### src/rtl/facto_pkg.sv
// Shared definitions for the factorial-core bus master: register offsets
// inside the core window and the sequencer state enumeration.
package facto_pkg;

   localparam logic [15:0] OFS_OPSTART  = 16'h0000;
   localparam logic [15:0] OFS_OPCLEAR  = 16'h0008;
   localparam logic [15:0] OFS_INTREN   = 16'h0018;
   localparam logic [15:0] OFS_OPERAND  = 16'h0020;
   localparam logic [15:0] OFS_RESULT_H = 16'h0028;
   localparam logic [15:0] OFS_RESULT_L = 16'h0030;

   typedef enum logic [3:0] {
      S_IDLE,
      S_WR_OPND,
      S_WR_IEN,
      S_WR_START,
      S_WAIT_IRQ,
      S_RD_L,
      S_RD_H,
      S_WR_CLR1,
      S_WR_CLR0,
      S_DONE
   } factoState_t;

endpackage

### src/rtl/facto_bus_if.sv
// Bus encoder: turns the sequencer state (plus the operand to write) into
// registered m_sel/m_wr/m_addr/m_dout. The top feeds it the next state so
// the registered bus lines line up with the state they belong to.
module facto_bus_if
   import facto_pkg::*;
#(
   parameter logic [15:0] BASE_ADDR = 16'h7000
)
(
   input  logic        clk,
   input  logic        reset_n,
   input  factoState_t i_state,
   input  logic [63:0] i_operand,
   output logic        o_sel,
   output logic        o_wr,
   output logic [15:0] o_addr,
   output logic [63:0] o_dout
);

   logic        w_sel;
   logic        w_wr;
   logic [15:0] w_addr;
   logic [63:0] w_dout;

   // Decode which register access (if any) the given state performs.
   always_comb begin
      w_sel  = 1'b0;
      w_wr   = 1'b0;
      w_addr = 16'h0000;
      w_dout = 64'd0;
      case (i_state)
         S_WR_OPND: begin
            w_sel  = 1'b1;
            w_wr   = 1'b1;
            w_addr = BASE_ADDR + OFS_OPERAND;
            w_dout = i_operand;
         end
         S_WR_IEN: begin
            w_sel  = 1'b1;
            w_wr   = 1'b1;
            w_addr = BASE_ADDR + OFS_INTREN;
            w_dout = 64'd1;
         end
         S_WR_START: begin
            w_sel  = 1'b1;
            w_wr   = 1'b1;
            w_addr = BASE_ADDR + OFS_OPSTART;
            w_dout = 64'd1;
         end
         S_RD_L: begin
            w_sel  = 1'b1;
            w_addr = BASE_ADDR + OFS_RESULT_L;
         end
         S_RD_H: begin
            w_sel  = 1'b1;
            w_addr = BASE_ADDR + OFS_RESULT_H;
         end
         S_WR_CLR1: begin
            w_sel  = 1'b1;
            w_wr   = 1'b1;
            w_addr = BASE_ADDR + OFS_OPCLEAR;
            w_dout = 64'd1;
         end
         S_WR_CLR0: begin
            w_sel  = 1'b1;
            w_wr   = 1'b1;
            w_addr = BASE_ADDR + OFS_OPCLEAR;
         end
         default: begin
            w_sel  = 1'b0;
         end
      endcase
   end

   // Register the bus lines so the slave sees glitch-free signals.
   always_ff @(posedge clk or negedge reset_n) begin
      if (!reset_n) begin
         o_sel  <= 1'b0;
         o_wr   <= 1'b0;
         o_addr <= 16'h0000;
         o_dout <= 64'd0;
      end else begin
         o_sel  <= w_sel;
         o_wr   <= w_wr;
         o_addr <= w_addr;
         o_dout <= w_dout;
      end
   end

endmodule

### src/rtl/facto_master.sv
// Host-side sequencer for the factorial core: writes operand, enables the
// interrupt, starts the core, waits for the interrupt (with timeout), reads
// the 128-bit result, clears the core and reports done/error to the host.
module facto_master
   import facto_pkg::*;
#(
   parameter logic [15:0] BASE_ADDR = 16'h7000,
   parameter int          TIMEOUT   = 65535
)
(
   input  logic         clk,
   input  logic         reset_n,
   input  logic         start,
   input  logic [63:0]  operand,
   output logic         busy,
   output logic         done,
   output logic         error,
   output logic [127:0] result,
   output logic         m_sel,
   output logic         m_wr,
   output logic [15:0]  m_addr,
   output logic [63:0]  m_dout,
   input  logic [63:0]  m_din,
   input  logic         interrupt
);

   localparam logic [15:0] WAIT_LAST = 16'(TIMEOUT - 1);

   factoState_t  r_state;
   factoState_t  w_nextState;
   logic         r_rdPhase;
   logic [15:0]  r_waitCnt;
   logic [63:0]  r_operand;
   logic         r_abort;
   logic         r_busy;
   logic         r_done;
   logic         r_error;
   logic [127:0] r_result;
   logic         w_timeout;
   logic [63:0]  w_busOperand;

   assign w_timeout    = (r_state == S_WAIT_IRQ) && !interrupt && (r_waitCnt == WAIT_LAST);
   assign w_busOperand = (r_state == S_IDLE) ? operand : r_operand;

   // Next-state selection; reads stay in their state for two cycles.
   always_comb begin
      w_nextState = r_state;
      case (r_state)
         S_IDLE:     if (start) w_nextState = S_WR_OPND;
         S_WR_OPND:  w_nextState = S_WR_IEN;
         S_WR_IEN:   w_nextState = S_WR_START;
         S_WR_START: w_nextState = S_WAIT_IRQ;
         S_WAIT_IRQ: begin
            if (interrupt)      w_nextState = S_RD_L;
            else if (w_timeout) w_nextState = S_WR_CLR1;
         end
         S_RD_L:     if (r_rdPhase) w_nextState = S_RD_H;
         S_RD_H:     if (r_rdPhase) w_nextState = S_WR_CLR1;
         S_WR_CLR1:  w_nextState = S_WR_CLR0;
         S_WR_CLR0:  w_nextState = S_DONE;
         S_DONE:     w_nextState = S_IDLE;
         default:    w_nextState = S_IDLE;
      endcase
   end

   // Sequencer state, wait counter, result capture and registered host outputs.
   always_ff @(posedge clk or negedge reset_n) begin
      if (!reset_n) begin
         r_state   <= S_IDLE;
         r_rdPhase <= 1'b0;
         r_waitCnt <= 16'd0;
         r_operand <= 64'd0;
         r_abort   <= 1'b0;
         r_busy    <= 1'b0;
         r_done    <= 1'b0;
         r_error   <= 1'b0;
         r_result  <= 128'd0;
      end else begin
         r_state   <= w_nextState;
         r_busy    <= (w_nextState != S_IDLE) && (w_nextState != S_DONE);
         r_done    <= (w_nextState == S_DONE);
         r_waitCnt <= ((r_state == S_WAIT_IRQ) && (w_nextState == S_WAIT_IRQ)) ?
                      (r_waitCnt + 16'd1) : 16'd0;
         r_rdPhase <= ((r_state == S_RD_L) || (r_state == S_RD_H)) ? ~r_rdPhase : 1'b0;
         if ((r_state == S_IDLE) && start) begin
            r_operand <= operand;
            r_abort   <= 1'b0;
            r_error   <= 1'b0;
         end
         if (w_timeout) begin
            r_abort <= 1'b1;
         end
         if ((r_state == S_RD_L) && r_rdPhase) begin
            r_result[63:0] <= m_din;
         end
         if ((r_state == S_RD_H) && r_rdPhase) begin
            r_result[127:64] <= m_din;
         end
         if (w_nextState == S_DONE) begin
            r_error <= r_abort;
         end
      end
   end

   assign busy   = r_busy;
   assign done   = r_done;
   assign error  = r_error;
   assign result = r_result;

   facto_bus_if #(
      .BASE_ADDR (BASE_ADDR)
   ) u_busIf (
      .clk       (clk),
      .reset_n   (reset_n),
      .i_state   (w_nextState),
      .i_operand (w_busOperand),
      .o_sel     (m_sel),
      .o_wr      (m_wr),
      .o_addr    (m_addr),
      .o_dout    (m_dout)
   );

endmodule
### config.mk
export PLATFORM = asap7
export DESIGN_NAME = facto_master
export DESIGN_NICKNAME = d
export VERILOG_FILES = /design/src/rtl/facto_pkg.sv /design/src/rtl/facto_bus_if.sv /design/src/rtl/facto_master.sv
export SDC_FILE = /design/constraint.sdc
export NUM_CORES = 1
export LEC_CHECK = 0
export BUFFER_PORTS_ARGS = -buffer_cell BUFx4_ASAP7_75t_R
export CORE_MARGIN = 0.75
export CORE_UTILIZATION = 55
export CORNER = TC
export DETAILED_ROUTE_END_ITERATION = 12
export GPL_TIMING_DRIVEN = 0
export MAX_ROUTING_LAYER = M5
export PLACE_DENSITY_LB_ADDON = 0.05
export SKIP_LAST_GASP = 1
export SYNTH_ARGS = -nofsm -noshare
export SYNTH_HDL_FRONTEND = slang
export SYNTH_SLANG_ARGS = --single-unit
### constraint.sdc
# times in ps, capacitances in fF
create_clock -name clk -period 590 [get_ports clk]
set_input_delay 29.5 -clock clk [delete_from_list [all_inputs] [get_ports clk]]
set_output_delay 29.5 -clock clk [all_outputs]
set_load 1 [all_outputs]
==> metrics list, run 1 <==
- Outcome: finished with violations
- The number of failing hold endpoints at the final stage was 2.
- The count of nets left with antenna violations once routing finished came out at 0.
- The average instance in the mapped netlist occupies 0.1498 sq um.
* Antenna Cells: 0
- The initial utilization of the core area, before any placement, comes to 0.5613.
- Of the post-synthesis cell area, the dominant cell type holds 0.6220.
- Half-perimeter wire length after placement: 2316 microns
- The detailed router finished its first iteration with approximately 240 violations.
- The analysis attributes to cell leakage a power of roughly 180 nW.
- In this run the worst hold path is classified as in -> async.
* Average wire per cell in the routed design: between 2 and 2.5 microns
- Number of cells in the design after placement: approximately 1600
- WHS: -1.541 ps
- Of the cells placed in the final design, the portion with a size suffix greater than 1 is 0.5323.
* Period Utilization, post-route: 0.6098
- The clock drives ~220 sinks.
- Setup repair after global routing left no endpoint under its margin.
- Capturing element type of the critical path: flop
- At the later pin of the worst-skew pair, clock insertion delay measures around 98 ps.
- Summed over all layers, the global routing overflow is 0.
* Pin count of the biggest net entering global routing: between 70 and 80
- CORE AREA: 241.0 sq um
* Highest-count cells in the layout ignoring fill and taps: 517 x BUFx2, 336 x BUFx4, 222 x DFFASRHQNx1, 222 x TIEHIx1, 208 x INVx1
* Part of the Yosys area used for sequential elements: 0.6220
* Number of cells in the finished layout apart from fillers: 2077
- Violations in the final reports: hold timing
* Clock tree from TritonCTS: done
* Worst reg-to-reg path cell count: 9
- Commonest non-fill, non-tap cell in the layout: BUFx2
- Maximum fanout encountered on the critical timing path: 10
* Post-synthesis sequential element count: about 220
* Number of distinct standard cells referenced by the synthesized netlist: 31
- Compared with the post-synthesis result, the final layout area differs by 64.83%.
- Number of port buffers: ~330
- # IOs: about 350
- The via count of the first global-routing pass was 11500.
- Summing every instance area after synthesis gives around 140 sq um.
* Worst setup skew after layout: ~6.7 ps
- For this run, the detailed router's first-pass iteration total came to 4.
- Setup violations remaining at the end of the flow were counted as 0.
- Global-route wire length before repair: approximately 6300 microns
- Across every metal layer, demand over resource in global routing totals 0.2146.
- In the synthesized netlist, the number of instances is approximately 900.
- After routing, the total negative slack on setup checks comes to 0 ps.
* Die Y-Extent: between 15 and 20 microns
- Final critical path time including I/O delays and setup: about 360 ps
- The count of final max-slew check failures came to 0.
- Category of the worst setup path launch point: flop
- In this run the number of H-tree levels came out at 1.
- Across the VDD grid, the largest voltage drop is around 0.0056 V.
* Slew margin rel.: 0.3078
- Master cell of the clock root buffer: BUFx4
* Worst R2R Start: r_state[2]
* Horizontal die dimension: ~17 microns
- Largest area contributor in the synthesized netlist: DFFASRHQNx1
- Final net count: 2081
* Number of cell rows: between 50 and 60
- Number of clock buffers inserted by TritonCTS: 26
- Maximum buffer depth of the clock tree: 3
* Pwr/cell area: approximately 8500 nW/um^2
- Yosys synthesis warning count: 1
- Clock-pin slew was measured on the worst setup and hold paths at around 17 ps.
- Gates resized during post-CTS repair numbered 0.
- After detailed routing, the total wire length is 4562 microns.
- Data arrives at the worst endpoint at approximately 450 ps.
* Die ar.: between 200 and 300 sq um
- Actual slew at the worst max-slew pin: around 220 ps
- The worst register-to-register path ends at result[11].
- DRC Markers: 0
- Detail-routed via count per cell: 6.256
- Via Count: between 10000 and 15000
- The tool flagged a number of max-cap violations equal to 0.
* Path type of the worst setup path: reg -> reg
* Routability Congestion: 0.5921
- In the post-synthesis netlist, the biggest area contributors are DFFASRHQNx1 62%, AO21x1 8.5%, AND2x2 8.3%, INVx1 6.7%, NOR2x1 4.3%.
- At the worst endpoint, the required time is 680 ps.
* Maximum clock rate: about 2.8 GHz
- The critical path starts at r_state[2].
- The worst register-to-register path has a setup slack of about 230 ps.
## worst max-delay path by stage
stage | to | slack (ps)
finish | result[11] | 230
global route | result[11] | 221
CTS | result[25] | 246
detailed placement | r_waitCnt[6] | 254
global placement | r_waitCnt[6] | 256
floorplan | r_waitCnt[1] | 271
## area by class of cell
| type | count | area, sq um |
|---|---|---|
| Buffer | 57 | 4.243 |
| Clock buffer | 42 | 6.007 |
| Fill cell | 663 | 18.01 |
| Inverter | 208 | 9.098 |
| Multi-Input combinational cell | 414 | 37.70 |
| Sequential cell | 222 | 84.16 |
| Tap cell | 114 | 3.324 |
| Tie cell | 232 | 10.15 |
| Timing Repair Buffer | 788 | 68.32 |
## sequential cells by signal (all words and copies together), names as in the netlist
| register | count |
|---|---|
| busy | 1 |
| done | 1 |
| error | 1 |
| r_abort | 1 |
| r_rdPhase | 1 |
| r_state | 4 |
| r_waitCnt | 16 |
| result | 128 |
| u_busIf.o_addr | 4 |
| u_busIf.o_dout | 64 |
| u_busIf.o_wr | 1 |
## report_power, final
| part | switching, mW | total (mW) | leakage, nW | internal (mW) |
|---|---|---|---|---|
| clock | 0.157 | 0.343 | 7.79 | 0.186 |
| sequential | 0.0801 | 0.645 | 34.6 | 0.564 |
| combinational | 0.368 | 0.914 | 139 | 0.545 |
## per-stage QoR
| stage | worst slack [ps] | power, mW | cell area, sq um | util | hold WS [ps] |
|---|---|---|---|---|---|
| after floorplan | 271.1 | 1.067 | 145.3 | - | 8.337 |
| after detailed placement | 254.0 | 1.399 | 184.1 | 0.7639 | 31.55 |
| after global routing | 220.9 | 1.953 | 223.0 | 0.9253 | 1.064 |
| after CTS | 245.9 | 1.813 | 213.9 | 0.8875 | -40.58 |
| after global placement | 255.5 | 1.388 | 182.8 | 0.7583 | 57.47 |
| final | 230.2 | 1.902 | 223.0 | 0.9253 | -1.541 |
## metal layers
layer | track usage | share of wire | wire length [microns]
M2 | 0.3184 | 0.26 | 1174
M5 | 0.06357 | 0.055 | 250
M3 | 0.3641 | 0.55 | 2524
M7 | - | 0 | 0
M4 | 0.05974 | 0.13 | 612
M6 | - | 0 | 0
## cells in the mapped netlist
cell	instances
NAND2x1	15
DFFASRHQNx1	222
NAND3x1	1
AND4x1	4
AOI21x1	2
MAJx2	1
TIEHIx1	1
XOR2x2	3
AND2x2	128
OR4x1	8
NOR2x1	66
OA21x2	2
BUFx3	1
OA211x2	3
AND3x2	7
BUFx2	55
AND2x4	3
AO21x1	131
OAI21x1	5
OR3x1	7
INVx1	208
BUFx6f	1
OR5x1	3
AOI221x1	1
OR2x2	10
AND5x1	1
OAI22x1	1
AO221x1	1
AND4x2	1
AND3x1	10
TIELOx1	1
## critical path, stage by stage, from the launching register on
cell and delay, ps:
DFFASRHQNx1 54, BUFx2 35, INVx1 26, AND3x1 44, AND3x1 33, BUFx2 36
BUFx2 50, NOR2x1 21, AO21x1 27, BUFx2 20
## kinds of logic (layout without fill, tap and decap cells)
family                     count (synthesis)  after routing  synth area share
buffers and inverters                    265           1095           0.09861
and+or+nand+nor                          264            264            0.1757
DFF                                      222            222            0.6220
AOI/OAI and AO/OA                        146            146           0.09850
xor gates and xnor gates                   3              3          0.003556
other                                      2            232         0.0006466
adders and majority gates                  1              1         0.0009699
## what timing repair did
| item | in CTS | in global routing |
|---|---|---|
| hold buffers | 326 | 125 |
| endpoints found under the hold margin | 369 | 75 |
| setup buffers | 0 | 0 |
Note: power is estimated with default switching activity, not from simulation.
==> run 2, diff against run 1 <==
CORE_UTILIZATION = 52   (was 55)
clock period = 340 ps   (was 590 ps; I/O delays follow)
==> run 2 against run 1 <==
- the flow finishes with violations (setup timing)
- flip-flop and latch count unchanged
- critical path depth down 1
- sequential share of layout area is 1.2 points lower
- wire length is 4.8% higher
- critical path type unchanged
- largest power group unchanged
==> metrics list, run 2 (synthesized netlist as in run 1, its figures left out) <==
- The count of routing violations after the opening detailed-route iteration came to 265 (+11%).
* CORE AREA: 256.3 sq um (+6.4%)
* Capturing element type of the critical path: flop
- Die ar.: 310.8 sq um (+5.3%)
- Die Y-Extent: 17.63 microns (+2.6%)
* Outcome: finished with violations
* WP data arrival: 436 ps (-13 ps)
- The total power was 3.276 mW (+72%).
- Leak Pwr: 188.6 nW (+3.9%)
- H-tree Lvls: 1 (unchanged)
* Gr ovfl total: 0 (unchanged)
- Number of cell rows: 59 (+3.5%)
- The worst-case clock skew is 7.232 ps (+0.5008 ps).
- The total iterations of the first detailed-routing run came to 4 (unchanged).
- Number of clock buffers inserted by TritonCTS: 26 (unchanged)
* Antenna Nets Post-Route: 0 (unchanged)
* Final net count: 2179 (+4.7%)
* Pins Over Slew Limit: 0 (unchanged)
- The number of failing hold endpoints at the final stage is 0 (-2).
- Delay of the slowest cell on the worst path: 54 ps (about the same)
- Maximum fanout encountered on the critical timing path: 10 (unchanged)
- Via Count: 13440 (+3.4%)
- Actual slew at the worst max-slew pin: 162.7 ps (-58.77 ps)
- Maximum VDD drop: 0.009275 V (+64%)
* Unrepaired setup endpoints after global routing: true
- # IOs: 345 (unchanged)
* Number of port buffers: 334 (unchanged)
- Antenna Cells: 0 (unchanged)
* Minimum setup slack after placement: 3.055 ps (-250.9 ps)
- Kind of cell with the highest combined delay on the critical path: buffers and inverters
- The total buffers and inverters traversed by the critical path was 4 (-1).
* Period Utilization, post-route: 1.027 (+0.4171)
- The area taken by flip-flops and latches came to 84.16 sq um (unchanged).
- The worst path setup slack after routing is -9.163 ps (-239.4 ps).
* Sw frac: 0.3197 (+0.001348)
- The share of power burned in the clock network was 0.183 (+0.002).
- The routability-driven placement congestion ratio came to 0.5891 (-0.51%).
- Average wire per cell in the routed design: 2.196 microns (about the same)
- Global-route wire length before repair: 5857 microns (-6.4%)
- STA classifies the critical path startpoint as a flop.
* Maximum clock rate: 2.864 GHz (+3.0%)
- The clock-pin slew reported for the worst setup and hold paths after clock tree synthesis is 16 ps (about the same).
- Total wirelength of the detailed-routed design: 4782 microns (+4.8%)
- Among the stages of the critical path, the cell type that occurs most often is BUFx2.
- The internal power of the cells was 2.228 mW (+72%).
* Net switching power figure: 1.047 mW (+73%)
* TritonCTS sink count: 222 (unchanged)
- Commonest non-fill, non-tap cell in the layout: BUFx2
- Path type of the worst setup path: reg -> reg
- Clock latency reported for the late side of the worst-skew pair: 98 ps (about the same)
- The utilization after layout is 0.8986 (-0.02670).
- Pwr/cell area: 14220 nW/um^2 (+67%)
- The checks that failed: setup timing.
- The cell total after placement is 1588 (+0.25%).
* Via count of the first global-routing pass: 11520 (+0.14%)
- DRC Markers: 0 (unchanged)
- The time the final worst path needs with I/O delays and setup was 349.2 ps (-10.62 ps).
- The headroom to the max-slew limit was 0.4915 (+0.1837).
- The fill cell instance count of the final layout came to 836 (+26%).
- Combinational Power Share: 0.475 (-0.005)
- Horizontal die dimension: 17.63 microns (+2.6%)
- The multi-input gate area in the final layout was 37.70 sq um (unchanged).
* Half-perimeter wire length after placement: 2305 microns (-0.51%)
* Number of flip-flops under the largest register name: 128 (unchanged)
- Library cell contributing the largest single delay on the critical path: DFFASRHQNx1
- Layout overhead on the synthesized area: 70.27%
- The critical path goes through BUFx2 > INVx1 > AND3x1 > AND3x1 > BUFx2 > BUFx2 > NOR2x1 > AO21x1.
- The initial core utilization came to 0.5278 (-0.03359).
- TritonCTS built the clock tree.
* Highest-count cells in the layout ignoring fill and taps: 609 x BUFx2, 336 x BUFx4, 222 x DFFASRHQNx1, 222 x TIEHIx1, 208 x INVx1
- The flop-to-flop setup slack is -9 ps (-239 ps).
- The deepest clock path buffer count came to 3 (unchanged).
* Fraction of layout cells with a size suffix above 1: 0.5544 (+0.02202)
- Sequential power share: 0.342 (+0.003)
- The tightest min-delay check is of the in -> reg type.
- The cell sitting at the root of the clock tree is a BUFx4.
- The global-route usage over all layers is 0.1956 (-0.01898).
- The final count of negative-setup-slack endpoints is 30 (+30).
- The detail-routed via count per cell is 6.170 (-1.4%).
* Data required time at the worst endpoint: 427 ps (-252 ps)
- Max Cap Violations: 0 (unchanged)
- Pin count of the biggest net entering global routing: 84 (+15%)
* Number of cells in the finished layout apart from fillers: 2178 (+4.9%)
run 2: worst min-delay path, cell delays in order:
cell	delay, ps
BUFx2	15
BUFx2	18
BUFx4	24
BUFx2	19
AO21x1	20
run 2: layout make-up:
cell class	instances	area share
Multi-Input combinational cell	414	0.1637
Tap cell	118	0.01494
Tie cell	232	0.04405
Buffer	57	0.01855
Clock buffer	41	0.02620
Sequential cell	222	0.3653
Timing Repair Buffer	886	0.3277
Inverter	208	0.03950
run 2: timing repair:
item / 4_1_cts / 5_1_grt
pin swaps: 0 / 1
setup buffers: 1 / 1
resized for setup: 0 / 2
hold endpoints to repair: 420 / 168
setup endpoints to repair: 1 / 44
hold buffers: 327 / 220
run 2: power groups by stage:
stage	Combinational, mW	Sequential, mW	Clock, mW
floorplan	0.747	1.10	0
CTS	1.43	1.11	0.586
finish	1.56	1.12	0.600
detailed placement	1.31	1.12	0
global placement	1.29	1.12	0
global route	1.61	1.13	0.621
run 2: routing by layer:
layer	global-route usage	wire length [microns]
M2	0.2841	1202
M7	-	0
M5	0.05514	317
M6	-	0
M3	0.3394	2607
M4	0.05335	655
run 2: stage by stage:
stage                     TNS [ps]  area, sq um  hold WS (ps)
after floorplan                  0        145.3        -4.163
after global placement           0        182.9         48.27
after detailed placement         0        184.2         10.54
after CTS                        0        214.2        -53.11
after global routing        -486.9        230.3       0.01563
final                       -76.04        230.3         2.329
run 2: worst paths after layout:
kind                             from                 end  cells past startpoint
min in group asynchronous     reset_n  u_busIf.o_dout[20]                      7
max reg2reg                r_state[2]          result[54]                      8
max                        r_state[2]          result[54]                      8
min                         m_din[62]          result[62]                      5
min reg2reg                     error               error                      1
max in group asynchronous     reset_n          result[38]                      8
==> run 3, diff against run 2 <==
ABC_AREA = 1   (was unset)
CORE_MARGIN = 2   (was 0.75)
==> run 3 against run 2 <==
- the flow now finishes without violations
- clock skew up 1.6 ps
- hold slack better by 0.72 ps
- utilization down 1.5 points
- flip-flop and latch count unchanged
- sequential power about the same
- via count up 4.2%
- maximum frequency up 3.6%
- critical path depth up 1
- clock-buffer cell count up 5
- die area up 35%
- final area up 2.0%
- largest power group unchanged
- highest routed layer unchanged
==> metrics list, run 3 <==
* Antenna Nets Post-Route: 0 (unchanged)
- The amount of wire on M3 after detailed routing was 2756 microns (+5.7%).
- The area of the die is 419.3 sq um (+35%).
* Layout overhead on the synthesized area: 66.46%
- The fraction of final layout cells sized beyond drive strength 1 was 0.5141 (-0.04030).
* Total negative slack for setup checks: 0 ps (+76.04 ps)
- Maximum clock rate: 2.968 GHz (+3.6%)
- The area taken by flip-flops and latches was 84.16 sq um (unchanged).
* Via count of the first global-routing pass: 11480 (-0.39%)
- The number of placement rows came to 60 (+1.7%).
- Dominant combinational cell family by area after synthesis: simple AND/OR/NAND/NOR gates
- The period utilization is 0.9909 (-0.03605).
* Final critical path time including I/O delays and setup: 336.9 ps (-12.26 ps)
- Capturing element type of the critical path: flop
* Effective utilization at floorplan: 0.5310 (+0.003220)
- Horizontal die dimension: 20.48 microns (+16%)
* Largest area contributor in the synthesized netlist: DFFASRHQNx1
- Final hold viol count: 0 (unchanged)
- Total wirelength of the detailed-routed design: 5353 microns (+12%)
- Number of port buffers: 334 (unchanged)
- Leak Pwr: 195.6 nW (+3.7%)
* Part of the Yosys area used for sequential elements: 0.5960 (-0.02608)
* Maximum fanout encountered on the critical timing path: 10 (unchanged)
* DRC Markers: 0 (unchanged)
- Number of distinct standard cells referenced by the synthesized netlist: 26 (-16%)
- The run finished with clean final reports.
* Clock transition at the registers of the reported paths: 17 ps (about the same)
- Worst reg2reg setup slack: 3 ps (+12 ps)
- DRT Pass-1 Iters: 4 (unchanged)
- After synthesis, the cell types taking the most area are DFFASRHQNx1 60%, AO21x1 8.4%, INVx1 6.9%, NOR2x1 5.9%, AND2x2 4.8%.
- The fill cell instance count of the final layout is 851 (+1.8%).
- The number of inserted diodes came to 0 (unchanged).
- The count of cells along the worst hold path was 6 (+1).
* Max Cap Violations: 0 (unchanged)
- The routed length on M2 is 1362 microns (+13%).
- The headroom to the max-slew limit is 0.5049 (+0.01343).
- Number of flip-flops under the largest register name: 128 (unchanged)
* All-Layer GR Usage: 0.1551 (-0.04052)
- The synthesis warning total came to 1 (unchanged).
- The worst hold-check slack was 3.048 ps (+0.7193 ps).
* Half-perimeter wire length after placement: 2794 microns (+21%)
- Cell with the most instances after synthesis: INVx1
- Gr ovfl total: 0 (unchanged)
- The clock sink count was 222 (unchanged).
* # IOs: 345 (unchanged)
* Die Y-Extent: 20.48 microns (+16%)
* Simple-gate portion of the synthesized area: 0.1926 (+0.01690)
* Highest-count cells in the layout ignoring fill and taps: 582 x BUFx2, 336 x BUFx4, 224 x INVx1, 222 x DFFASRHQNx1, 222 x TIEHIx1
* Synthesized-area fraction occupied by ao, oa, aoi and oai cells: 0.09458 (-0.003923)
* Worst Hold Class: in -> reg
* H-tree Lvls: 1 (unchanged)
* Maximum buffer depth of the clock tree: 3 (unchanged)
* Mean instance size in the synthesized netlist: 0.1468 sq um (-2.0%)
- The power per cell area came to 14910 nW/um^2 (+4.9%).
* Final net count: 2211 (+1.5%)
- Global-route wire length before repair: 6283 microns (+7.3%)
- Average wire per cell in the routed design: 2.415 microns (+10%)
* Pin count of the biggest net entering global routing: 84 (unchanged)
* Commonest non-fill, non-tap cell in the layout: BUFx2
- Most frequently used flop master after synthesis: DFFASRHQNx1
* M4 Wirelength: 844 microns (+29%)
- The xor and xnor fraction of the mapped netlist area is 0.01477 (+0.01121).
- Detail-routed via count per cell: 6.314 (+2.3%)
* Post-synthesis adder-cell area fraction: 0 (-0.0009699)
* Master cell of the clock root buffer: BUFx4
- CORE AREA: 265.9 sq um (+3.7%)
- Area share of the largest cell type after synthesis: 0.5960 (-0.02608)
- Worst R2R Start: r_state[3]
* Maximum VDD drop: 0.01305 V (+41%)
- The multi-input gate area in the final layout is 42.63 sq um (+13%).
* Data required time at the worst endpoint: 416 ps (-11 ps)
- Clock latency reported for the late side of the worst-skew pair: 100 ps (+2 ps)
- Share of synthesized flip-flops with an asynchronous set or reset: 1.000 (unchanged)
- The worst-case clock skew was 8.837 ps (+1.605 ps).
- In this run the critical register-to-register path is captured at result[73].
- TritonCTS built the clock tree.
- The worst setup path is of the reg -> reg kind.
- The transition time at the pin with the least slew margin came to 158.4 ps (-4.298 ps).
* Endpoint of the worst hold-timing path: r_state[1]
* WP data arrival: 413 ps (-23 ps)
- Cell area after synthesis: 141.2 sq um (+4.4%)
* DRC violation total after the first TritonRoute iteration: 307 (+16%)
- Post-synthesis sequential element count: 222 (unchanged)
* Via Count: 14000 (+4.2%)
- Number of endpoints failing setup at the final stage: 0 (-100%)
* Cell types with the highest counts after synthesis: 224 x INVx1, 222 x DFFASRHQNx1, 135 x AO21x1, 95 x NOR2x1, 78 x AND2x2
- Post-Syn Instances: 962 (+6.5%)
- Pins Over Slew Limit: 0 (unchanged)
- Routability Congestion: 0.6105 (+3.6%)
* Number of clock buffers inserted by TritonCTS: 26 (unchanged)
* Worst reg-to-reg path cell count: 9 (+1)
* Worst Min Path Start: interrupt
- Category of the worst setup path launch point: flop
## run 3: report_power, final
group | switching (mW) | internal, mW | total, mW | leakage (nW)
Combinational | 0.768 | 0.935 | 1.70 | 152
Sequential | 0.144 | 0.998 | 1.14 | 34.2
Clock | 0.282 | 0.377 | 0.659 | 9.12
Total | 1.19 | 2.31 | 3.51 | 196
## run 3: cell families after synthesis
group | count (synthesis)
AO/OA/AOI/OAI | 148
XOR/XNOR | 13
buffers and inverters | 284
flip-flops | 222
other | 2
AND/OR/NAND/NOR | 293
## run 3: worst max-delay path, stage by stage (launching register included)
cell	delay, ps
DFFASRHQNx1	76
INVx2	18
NOR2x2	22
NAND2x2	26
NOR2x2	20
BUFx2	39
BUFx2	49
NOR2x1	19
AO21x1	19
BUFx2	18
## run 3: worst max-delay path by stage
stage          slack, ps        from             to
4_1_cts                2  r_state[1]   r_waitCnt[4]
3_5_place_dp           7  r_state[1]   r_waitCnt[4]
6_report               3  r_state[3]     result[73]
3_3_place_gp          12  r_state[1]   r_waitCnt[8]
5_1_grt               -6  r_state[3]     result[73]
2_1_floorplan         31  r_state[1]  r_waitCnt[10]
## run 3: cell type report
type / count / share of cell area
buffer: 58 / 0.01898
tie: 232 / 0.04317
clock buffer: 46 / 0.02934
sequential: 222 / 0.3580
timing repair buffer: 859 / 0.3121
multi-input combinational: 454 / 0.1814
tap: 120 / 0.01489
inverter: 226 / 0.04218
## run 3: per-stage QoR
step | worst slack, ps | power [mW] | instances | cell area [sq um] | util
finish | 3.094 | 3.505 | 2217 | 235.1 | 0.8839
CTS | 2.212 | 3.345 | 2035 | 221.6 | 0.8334
global placement | 11.67 | 2.525 | 1646 | 188.9 | 0.7101
detailed placement | 6.568 | 2.540 | 1648 | 189.8 | 0.7136
floorplan | 31.27 | 1.903 | 1192 | 151.3 | -
global route | -5.874 | 3.601 | 2217 | 235.1 | 0.8839
## run 3: per-layer routing
| metal | vias to the layer above | GRT usage | share of wire |
|---|---|---|---|
| M5 | 0 | 0.04092 | 0.073 |
| M1 | 4844 | - | - |
| M4 | 315 | 0.04899 | 0.16 |
| M2 | 7265 | 0.2339 | 0.25 |
| M3 | 1575 | 0.2575 | 0.51 |
| M7 | - | - | 0 |
| M6 | 0 | - | 0 |
## run 3: repair_timing
action | 4_1_cts | 5_1_grt
hold buffers | 341 | 178
endpoints found under the hold margin | 391 | 194
setup buffers | 0 | 4
setup endpoints to repair | 0 | 50
